$ cat src/rtl/ones_run_scheduler.sv
// Round-robin shared scanner: grants one of two operands, then walks it LSB first
// and returns the longest run of consecutive 1s on a valid/ready channel.
module ones_run_scheduler #(
   parameter int WIDTH = 32,
   parameter int CNT_W = 6
) (
   input  logic             clk,
   input  logic             reset,
   input  logic             req0_valid,
   input  logic [WIDTH-1:0] req0_data,
   output logic             req0_ready,
   input  logic             req1_valid,
   input  logic [WIDTH-1:0] req1_data,
   output logic             req1_ready,
   output logic             res_valid,
   output logic [CNT_W-1:0] res_count,
   output logic             res_id,
   input  logic             res_ready,
   output logic             busy
);

   typedef enum logic [1:0] {
      IDLE = 2'd0,
      SCAN = 2'd1,
      DONE = 2'd2
   } state_t;

   localparam logic [CNT_W-1:0] LAST_IDX = CNT_W'(WIDTH - 1);

   state_t           state;
   logic [WIDTH-1:0] shift_reg;
   logic [CNT_W-1:0] cur_run;
   logic [CNT_W-1:0] max_run;
   logic [CNT_W-1:0] bit_idx;
   logic             last_grant;

   logic             grant;
   logic             accept;
   logic [CNT_W-1:0] cur_inc;
   logic [CNT_W-1:0] next_max;

   // With both requesting, the side not served last wins; otherwise whoever asks.
   always_comb begin
      grant = 1'b0;
      if (req0_valid && req1_valid)
         grant = ~last_grant;
      else if (req1_valid)
         grant = 1'b1;
   end

   assign req0_ready = (state == IDLE) && !grant && req0_valid;
   assign req1_ready = (state == IDLE) &&  grant && req1_valid;
   assign accept     = req0_ready || req1_ready;
   assign busy       = (state != IDLE);

   // Max including the bit in flight, so a run ending at the MSB is counted.
   always_comb begin
      cur_inc  = cur_run + 1'b1;
      next_max = max_run;
      if (shift_reg[0] && (cur_inc > max_run))
         next_max = cur_inc;
   end

   always_ff @(posedge clk) begin
      if (reset) begin
         state      <= IDLE;
         shift_reg  <= '0;
         cur_run    <= '0;
         max_run    <= '0;
         bit_idx    <= '0;
         last_grant <= 1'b1;
         res_valid  <= 1'b0;
         res_count  <= '0;
         res_id     <= 1'b0;
      end else begin
         unique case (state)
            IDLE: begin
               if (accept) begin
                  shift_reg  <= grant ? req1_data : req0_data;
                  res_id     <= grant;
                  last_grant <= grant;
                  cur_run    <= '0;
                  max_run    <= '0;
                  bit_idx    <= '0;
                  state      <= SCAN;
               end
            end
            SCAN: begin
               shift_reg <= shift_reg >> 1;
               cur_run   <= shift_reg[0] ? cur_inc : '0;
               max_run   <= next_max;
               bit_idx   <= bit_idx + 1'b1;
               if (bit_idx == LAST_IDX) begin
                  res_count <= next_max;
                  res_valid <= 1'b1;
                  state     <= DONE;
               end
            end
            DONE: begin
               if (res_ready) begin
                  res_valid <= 1'b0;
                  state     <= IDLE;
               end
            end
            default: state <= IDLE;
         endcase
      end
   end

endmodule
$ cat config.mk
export PLATFORM = ihp-sg13g2
export DESIGN_NAME = ones_run_scheduler
export DESIGN_NICKNAME = d
export VERILOG_FILES = /design/src/rtl/ones_run_scheduler.sv
export SDC_FILE = /design/constraint.sdc
export NUM_CORES = 1
export LEC_CHECK = 0
export BUFFER_PORTS_ARGS = -buffer_cell sg13g2_buf_2
export CAP_MARGIN = 20
export CORE_ASPECT_RATIO = 1.2
export CORE_UTILIZATION = 51
export DETAILED_ROUTE_END_ITERATION = 6
export PLACE_DENSITY = 0.85
export SLEW_MARGIN = 20
export SYNTH_ARGS = -nofsm -noshare
export SYNTH_HDL_FRONTEND = slang
export SYNTH_SLANG_ARGS = --single-unit
$ cat constraint.sdc
create_clock -name clk -period 1.6 [get_ports clk]
set_clock_uncertainty 0.1 [all_clocks]
set_input_delay 0.16 -clock clk [delete_from_list [all_inputs] [get_ports clk]]
set_output_delay 0.16 -clock clk [all_outputs]
set_load 0.005 [all_outputs]
# After elaboration in Yosys (flattened, before gate mapping)
# Cells that the tools add are included.
[totals]
inputBits = 69
register_bits = 61
romBits = 0
mem_bits_rw = 0
memories = 0
wordCells = 54
out_inout_bits = 11
latch_bits = 0
[classes]
n_eq_ne = 6
n_bitwise = 1
n_div = 0
muxes = 18
n_reduce_logical = 17
mul = 0
shifts = 0
order_cmp = 1
add_sub_neg = 2
[ops]
columns = ["op", "n"]
rows = [
  ["2-to-1 mux 32 bit", 2],
  ["case mux 32 bit (2 select lines)", 1],
  ["case mux 6 bit (2 select lines)", 3],
  ["2-to-1 mux 6 bit", 3],
  ["adder 6 x 1 -> 6 bit (second input constant)", 2],
  ["== test 6 x 5 -> 1 bit (second input constant)", 1],
  ["> comparator 6 bit", 1],
  ["logical AND 1 bit", 6],
  ["2-to-1 mux 2 bit", 3],
  ["!= test 2 bit (second input constant)", 3],
  ["case mux 2 bit (3 select lines)", 1],
  ["AND reduction 2 bit", 3],
  ["AND reduction 3 bit", 2],
  ["nonzero test 2 bit", 3],
  ["2-to-1 mux 1 bit", 4],
  ["== test 2 x 1 -> 1 bit (second input constant)", 1],
  ["== test 2 bit (second input constant)", 1],
  ["zero test 2 bit", 1],
  ["case mux 1 bit (2 select lines)", 1],
  ["zero test 1 bit", 1],
  ["logical OR 1 bit", 1],
  ["NOT 1 bit", 1],
]

# Logic depth before layout (Yosys ltp)
# Gate-level depths: netlist (run 1).
[logic_depth]
word_depth = 8
mapped_depth = 10
ltp_nobuf = 7

# Worst setup path after synthesis (run 1)
# Ideal clock, no wire load.
[synth_timing]
kind = "register to register"
startpoint = "register cur_run[2]"
endpoint = "register res_count[1]"
arrival_time_ns = 1.301
synth_period_minus_slack_ns = 1.528
required_ns = 1.373
setup_time_ns = 0.127
setup_slack_ns = 0.072
n_path_buf = 3
stages_incl_launch_ff = 11
path_cell_list = "dfrbpq_1 -> buf_8 -> and4_2 -> buf_8 -> xnor2_1 -> a221oi_1 -> nand2_1 -> o21ai_1 -> buf_8 -> mux2_1 -> o21ai_1"
[synth_between]
elab_chain_cells = 4
[synth_rtl]
columns = ["element", "line", "text"]
rows = [
  ["from (decl)", "32", "logic [CNT_W-1:0] cur_run;"],
  ["from (signal assigned)", "90", "cur_run <= shift_reg[0] ? cur_inc : '0;"],
  ["adder 6 x 1 -> 6 bit", "58", "cur_inc = cur_run + 1'b1;"],
  ["> comparator 6 bit", "60", "if (shift_reg[0] && (cur_inc > max_run))"],
  ["logical AND 1 bit", "60", ""],
  ["2-to-1 mux 6 bit", "60", ""],
  ["to (signal assigned)", "94", "res_count <= next_max;"],
  ["to (decl)", "16", "output logic [CNT_W-1:0] res_count,"],
]
# No other way between the ends.
# A chain may end at the register's enable or synchronous reset.

# Worst setup path in the final report (run 1)
[layout_timing]
startpoint = "register cur_run[0]"
endpoint = "register max_run[4]"
[layout_between]
elab_chain_cells = 5
[layout_rtl]
columns = ["element", "line", "text"]
rows = [
  ["adder 6 x 1 -> 6 bit *", "58", ""],
  ["> comparator 6 bit", "60", ""],
  ["logical AND 1 bit", "60", ""],
  ["2-to-1 mux 6 bit *", "60", ""],
  ["case mux 6 bit (2 select lines) *", "76", "unique case (state)"],
  ["to (signal assigned)", "91", "max_run <= next_max;"],
  ["to (decl)", "33", "logic [CNT_W-1:0] max_run;"],
]
# Every way passes the cells marked *; elsewhere a longest branch is shown, timed or not.

==> metrics.txt, run 1 <==
status complete, but fails checks; failing checks max-fanout violations; GP Congestion 0.554; setup tns final 0 ns; number of diodes 0; hold crit path type input port to register; Core Region 12600 µm²; Post-Route WL 13800 µm; Final Util 66.4%; Req. time, crit path 1.69 ns; # rows 32; count leader, synth nor2_1; Max Cap Viol 0; later-pin clock latency in the skew report 0.33 ns; CP endpoint kind register; Die Height 161 µm; Final period util 95.8%; number of fill cells 663; total power 0.00375 W; Synth top cells by count nor2_1 (85), dfrbpq_1 (61), a21oi_1 (48); Nets 704; Fin. Hold Viols 0; Ports 80; Worst-Margin Slew 0.362 ns; final setup vio count 0; Place WS -0.0108 ns; largest net degree at the start of global routing 17; CTS root buf buf_4; storage element area 2990 µm²; RSZ-0062 raised after global routing yes; Setup crit start kind register; post-synth cell types 30; Horiz. Die Dim 140 µm; Seq/Total Area, Yosys 44.4%; Final ANT Viol Nets 0; Max clock buf depth 2; drt drc 0; vias in the first global route 3605; post-synthesis register bit count 61; hpwl dp 10800 µm; Max VDD drop 0.00417 V; Avg Cell Area, Syn 14.7 µm²; die area 22500 µm²; R2R cell count 9; area of the multi-input gates 3200 µm²; leading post-synthesis cells by cell area dfrbpq_1 (44%), nor2_1 (9.2%), a221oi_1 (7.1%); Iter 0 DRT Violations 269; dpl cell area 7860 µm²; max reg flops 32; synthesized area 6720 µm²; DR vias 3709; post-synth top area share 44.4%; largest area contributor in the netlist dfrbpq_1; global-route wire length before repair 22400 µm; tap cells 0; synth warn 1; H-tree depth 4; Hold Path Cell Cnt 5; LEAKAGE 306 nW; router iterations before antenna repair 4; All-Layer GR Usage 8.63%; clk slew on worst S/H paths 0.03 ns; initial antenna violation count 0; Crit Path Category register to register; Slew HR 85.6%; Initial Util 53.4%; wire length per cell 21.7 µm; max-fanout violation count 1; Pwr Density 449 nW/µm²; Crit Path Max Fanout 5; f_max 652 MHz; cell count after synthesis 457; Via density 5.83; CTS Sinks 61; CTS Buf Count 17; layout cell share with drive strength beyond 1 19.0%; Final Cell Area 8360 µm²; CTS tree done; port bufs 79; Syn-to-layout area delta 24.3%; Final Critical Period 1.53 ns; critical path arrival 1.62 ns; final setup margin 0.0667 ns; Slew Viols, Final 0; Top FF cell, synth dfrbpq_1; grt ovf 0
cells by family after synthesis:
family,after synthesis,synth area share [%]
flip-flops,61,44.4
AO/OA/AOI/OAI,117,18.9
multiplexers,4,1.08
other,1,0.108
XOR/XNOR,6,1.30
buffers and inverters,58,7.99
AND/OR/NAND/NOR,210,26.1
stage by stage:
stage / hold slack [ns] / std cells
after CTS: 0.0178 / 630
after floorplan: 0.180 / 517
after detailed placement: 0.187 / 608
after global placement: 0.184 / 608
final: 0.0295 / 636
after global routing: 0.0282 / 636
critical path, cell delays in order (launching register included):
cell and delay, ns:
dfrbpq_2 0.19, buf_2 0.10, nand2b_1 0.09, a221oi_1 0.19
nor4_1 0.09, nor3_1 0.15, o21ai_1 0.10, buf_2 0.10
a21o_2 0.17, o21ai_1 0.11
layout make-up:
| class | count | area share, % |
|---|---|---|
| flip-flops and latches | 61 | 35.8 |
| repair buffers | 145 | 15.0 |
| clock inverters | 3 | 0.195 |
| clock buffers | 17 | 4.69 |
| tie cells | 61 | 5.30 |
| multi-input cells | 337 | 38.3 |
| inverters | 12 | 0.781 |
worst paths after layout:
check	to	startpoint	slack, ns
max reg2reg	max_run[4]	cur_run[0]	0.07
min reg2reg	res_count[1]	res_count[1]	0.19
max	max_run[4]	cur_run[0]	0.07
min	shift_reg[12]	req1_data[12]	0.03
cells in the final DEF, fill, tap and decap left out, drive strengths merged, types with 2 or more instances in the layout:
cell type	n
buf	161
a21oi	48
inv	15
nand2	21
or3	2
a221oi	33
a22oi	10
a21o	4
nand2b	2
mux2	4
nand3b	5
nor2b	33
nor4	2
dfrbpq	61
nor3	40
xnor2	5
o21ai	22
or2	5
tiehi	61
nor2	85
and2	3
nand3	9
per-layer routing:
metal | wire, µm | share of wire (%) | track usage (%)
Metal4 | 607 | 4.4 | 0
Metal3 | 5420 | 39 | 12.0
Metal5 | 0 | 0 | 0
Metal2 | 7760 | 56 | 23.9
power breakdown:
group | total (W) | internal, W | switching, W
combinational | 0.000379 | 0.000171 | 0.000207
sequential | 0.00219 | 0.00216 | 0.0000309
clock | 0.00118 | 0.000757 | 0.000428
what timing repair did:
item,4_1_cts,5_1_grt
pin swaps,1,11
gates resized for setup,0,11
endpoints found under the hold margin,2,0
endpoints found under the setup margin,5,10
setup buffers,1,6
hold buffers,1,0
No activity file was read; power rests on OpenSTA's default activity.
==> run 2, diff against run 1 <==
BUFFER_PORTS_ARGS = -buffer_cell sg13g2_buf_1   (was -buffer_cell sg13g2_buf_2)
CORE_MARGIN = 17   (was default)
==> metrics.txt, run 2 (synthesized netlist as in run 1, its figures left out) <==
wire length per cell 21.1 µm (-2.7%); Metal3 Wirelength 5220 µm (-3.6%); Hold Path Cell Cnt 5 (unchanged); Metal4 Wirelength 678 µm (+12%); Setup crit start kind register; Final period util 95.7% (-0.12 points); Pwr Density 455 nW/µm² (+1.4%); Syn-to-layout area delta 22.2%; GP Congestion 0.547 (-1.2%); CTS tree done; Ports 80 (unchanged); LEAKAGE 306 nW (about the same); initial antenna violation count 0 (unchanged); Core Region 12600 µm² (unchanged); Reg2Reg Setup Slack 0.07 ns (about the same); Worst-Margin Slew 0.389 ns (+0.0272 ns); Max Cap Viol 0 (unchanged); final setup margin 0.0686 ns (+0.00186 ns); All-Layer GR Usage 8.44% (-0.20 points); Final ANT Viol Nets 0 (unchanged); CTS Sinks 61 (unchanged); final setup vio count 0 (unchanged); Max clock buf depth 2 (unchanged); tap cells 0 (unchanged); number of diodes 0 (unchanged); Crit Path Max Fanout 7 (+2); clk slew on worst S/H paths 0.03 ns (about the same); die area 22200 µm² (-1.3%); later-pin clock latency in the skew report 0.33 ns (about the same); post-route insts no fill 639 (+0.47%); DR vias 3645 (-1.7%); Fin. Hold Viols 0 (unchanged); # rows 32 (unchanged); f_max 653 MHz (+0.12%); max reg flops 32 (unchanged); CTS root buf buf_4; Crit Path Category register to register; critical path arrival 1.63 ns (about the same); Place WS 0.00468 ns (+0.0155 ns); Iter 0 DRT Violations 240 (-11%); commonest non-fill, non-tap cell in the layout buf_1; port bufs 79 (unchanged); grt ovf 0 (unchanged); CTS Buf Count 17 (unchanged); Via density 5.70 (-2.2%); Horiz. Die Dim 139 µm (-0.72%); router iterations before antenna repair 4 (unchanged); vias in the first global route 3528 (-2.1%); Max VDD drop 0.00469 V (+13%); hold crit path type input port to register; Slew HR 84.5% (-1.1 points); R2R cell count 9 (unchanged); most frequent cells in the layout buf_1 (138), nor2_1 (84), dfrbpq_1 (61), tiehi (61), a21oi_1 (48); Metal2 WL 7580 µm (-2.3%); Nets 707 (+0.43%); Final Critical Period 1.53 ns (-0.00186 ns); storage element area 2990 µm² (-0.12%); destination of the worst hold path shift_reg[4]; number of fill cells 692 (+4.4%); Reg2Reg Launch Point cur_run[2]; H-tree depth 4 (unchanged); setup tns final 0 ns (unchanged); Post-Route WL 13500 µm (-2.2%); Die Height 160 µm (-0.62%); drt drc 0 (unchanged); CP endpoint kind register; largest net degree at the start of global routing 17 (unchanged); status complete, but fails checks; layout cell share with drive strength beyond 1 4.85% (-14 points); hpwl dp 10800 µm (-0.35%); global-route wire length before repair 21600 µm (-3.8%); placed cells 611 (+0.49%); Req. time, crit path 1.70 ns (about the same); max-fanout violation count 1 (unchanged); Slew Viols, Final 0 (unchanged); r2r endpoint max_run[0]; failing checks max-fanout violations; area of the multi-input gates 3200 µm² (-0.17%); Hold Startpoint req1_data[4]; Initial Util 53.4% (unchanged)
[run 2: stage by stage]
step                hold slack, ns  power, W  utilization, %  area, µm²
finish                      0.0223   0.00374            65.2       8220
global route               0.00781   0.00387            65.2       8220
CTS                        0.00674   0.00374            64.6       8140
global placement             0.180   0.00253            61.2       7710
detailed placement           0.186   0.00255            61.2       7710
floorplan                    0.180   0.00245               -       7160
[run 2: power breakdown]
part / internal, W / switching, W / total, W
logic: 0.000149 / 0.000204 / 0.000354
clock network: 0.000757 / 0.000438 / 0.00120
registers: 0.00216 / 0.0000309 / 0.00219
[run 2: worst max-delay path, stage by stage (launching register included)]
cell and delay [ns]:
dfrbpq_1 0.19, and4_2 0.23, buf_8 0.10, and2_1 0.12
a22oi_1 0.11, nand3_1 0.09, o21ai_1 0.08, buf_2 0.12
a21o_2 0.17, o21ai_1 0.09
[run 2: final cells by class]
| class | instances | area share (%) |
|---|---|---|
| Sequential cell | 61 | 36.4 |
| Inverter | 12 | 0.795 |
| Clock inverter | 3 | 0.199 |
| Multi-Input combinational cell | 337 | 38.9 |
| Clock buffer | 17 | 4.77 |
| Tie cell | 61 | 5.39 |
| Timing Repair Buffer | 148 | 13.6 |
[run 2: worst max path at each step]
stage	start	end	slack, ns	depth (start not counted)
2_1_floorplan	cur_run[2]	res_count[1]	0.07	10
3_3_place_gp	cur_run[3]	max_run[0]	0.08	9
3_5_place_dp	cur_run[3]	max_run[1]	0.005	9
4_1_cts	cur_run[3]	max_run[0]	0.03	9
5_1_grt	cur_run[2]	max_run[3]	-0.02	9
6_report	cur_run[2]	max_run[0]	0.07	9
[run 2: layer usage]
metal	part of all wire, %	track usage [%]
Metal2	56	22.8
Metal3	39	11.9
Metal4	5.0	0.435
Metal5	0	0
[run 2: timing repair]
item / CTS / global route
resized for setup: 1 / 7
pin swaps: 0 / 5
endpoints found under the setup margin: 3 / 10
endpoints found under the hold margin: 2 / 0
setup buffers: 0 / 7
hold buffers: 1 / 0
==> run 3, diff against run 2 <==
CORE_UTILIZATION = 56   (was 51)
HOLD_SLACK_MARGIN = 0.15   (was default)
PLACE_DENSITY = 0.89   (was 0.85)
clock period = 1.72 ns   (was 1.6 ns; I/O delays follow)
==> metrics.txt, run 3 (synthesized netlist as in run 1, its figures left out) <==
status complete, but fails checks; failing checks max-fanout violations; wire length per cell 26.3 µm (+25%); Via density 6.33 (+11%); clk slew on worst S/H paths 0.03 ns (about the same); grt ovf 0 (unchanged); Max clock buf depth 2 (unchanged); area of the multi-input gates 3200 µm² (+0.23%); CP Cell Sequence dlygate4sd3_1, buf_1, inv_1, a21oi_2, buf_8, buf_2, buf_8, a221oi_1, dlygate4sd3_1, nor3_1, a21oi_1, nor2_1; Setup crit start kind input port; Die Height 154 µm (-3.6%); All-Layer GR Usage 11.9% (+3.5 points); router iterations before antenna repair 5 (+1); Metal2 WL 9680 µm (+28%); storage element area 2990 µm² (about the same); DR vias 4434 (+22%); CTS tree done; total power 0.00365 W (-2.3%); topmost layer with routed signal wires Metal5; final setup margin 0.0291 ns (-0.0395 ns); global-route wire length before repair 27500 µm (+28%); f_max 591 MHz; CTS Buf Count 17 (unchanged); Slew HR 86.1% (+1.6 points); Final period util 98.3%; hpwl dp 10700 µm (-0.87%); CTS root buf buf_4; Metal4 Wirelength 2450 µm (+260%); # rows 31 (-3.1%); Worst-Margin Slew 0.349 ns (-0.0396 ns); setup tns final 0 ns (unchanged); critical path arrival 1.80 ns (+0.17 ns); Final Critical Period 1.69 ns; drt drc 0 (unchanged); Syn-to-layout area delta 38.7%; Post-Route WL 18400 µm (+37%); initial antenna violation count 0 (unchanged); vias in the first global route 4114 (+17%); CP top delay family buffers and inverters; tap cells 0 (unchanged); number of fill cells 417 (-40%); Horiz. Die Dim 134 µm (-3.5%); hold crit path type register to register; Crit Path Category input port to register; Final ANT Viol Nets 0 (unchanged); LEAKAGE 224 nW (-27%); Metal3 Wirelength 6260 µm (+20%); port bufs 79 (unchanged); later-pin clock latency in the skew report 0.33 ns (about the same); Max Cap Viol 0 (unchanged); Ports 80 (unchanged); Core Region 11600 µm² (-7.6%); final setup vio count 0 (unchanged); Fin. Hold Viols 0 (unchanged); H-tree depth 4 (unchanged); max-fanout violation count 1 (unchanged); layout cell share with drive strength beyond 1 6.14% (+1.3 points); Nets 768 (+8.6%); CTS Sinks 61 (unchanged); Place WS 0.116 ns (+0.112 ns); largest net degree at the start of global routing 17 (unchanged); die area 20600 µm² (-6.9%); Buffers & Inverters on Critical Path 7 (+5); number of diodes 0 (unchanged); GP Congestion 0.577 (+5.5%); CP max-delay cell dlygate4sd3_1; Slew Viols, Final 0 (unchanged); max reg flops 32 (unchanged); Crit Path Max Fanout 8 (+1); CP endpoint kind register; Req. time, crit path 1.83 ns (+0.13 ns); Iter 0 DRT Violations 401 (+67%); delay of the slowest critical-path stage 0.42 ns (+0.19 ns); commonest non-fill, non-tap cell in the layout buf_1; Pwr Density 391 nW/µm² (-14%); Initial Util 57.8% (+4.4 points); Max VDD drop 0.00365 V (-22%); most frequent cells in the layout buf_1 (120), nor2_1 (85), dlygate4sd3_1 (68), tiehi (61), dfrbpq_1 (60)
-- run 3: cell count changes in the layout (fill, tap and decap cells not counted), sizes merged --
cell and delta:
buf -7, dlygate4sd2 +1, dlygate4sd3 +67
-- run 3: routing by layer --
layer	vias up	GRT usage, %
Metal1	2074	-
Metal5	-	0
Metal3	310	14.6
Metal2	2045	33.7
Metal4	5	1.72
-- run 3: final timing paths --
kind | from | to | slack, ns | depth (start not counted)
worst max-delay path | req1_valid | shift_reg[5] | 0.03 | 12
worst min-delay path | res_count[0] | res_count[0] | 0.19 | 2
worst max register to register | state[0] | shift_reg[5] | 0.06 | 7
worst min register to register | res_count[0] | res_count[0] | 0.19 | 2
-- run 3: layout make-up --
type                       instances  share of cell area, %
timing repair buffer             209                   23.8
clock buffer                      17                   4.20
tie                               61                   4.75
sequential                        61                   32.1
clock inverter                     3                  0.175
inverter                          12                  0.700
multi-input combinational        337                   34.4
-- run 3: worst register-to-register path: cells and delay by family (launching register included) --
family | cells | stage delay, ns
buffers and inverters | 3 | 0.76
DFF | 1 | 0.30
AOI/OAI and AO/OA | 2 | 0.19
and+or+nand+nor | 2 | 0.18
-- run 3: power breakdown --
part           internal, W  switching, W
Sequential         0.00201     0.0000335
Combinational     0.000248      0.000236
Clock             0.000705      0.000421
Total              0.00296      0.000690
-- run 3: stage by stage --
step | util [%] | cells | cell area (µm²) | hold WS, ns
6_report | 80.1 | 700 | 9330 | 0.189
2_1_floorplan | - | 517 | 7160 | 0.180
5_1_grt | 80.1 | 700 | 9330 | 0.218
4_1_cts | 79.3 | 696 | 9240 | 0.193
3_5_place_dp | 66.1 | 607 | 7700 | 0.184
3_3_place_gp | 66.1 | 607 | 7700 | 0.180
-- run 3: repair_timing --
item / CTS / global route
setup buffers: 0 / 4
hold endpoints to repair: 36 / 4
endpoints found under the setup margin: 0 / 26
gates resized for setup: 0 / 23
hold buffers: 69 / 4
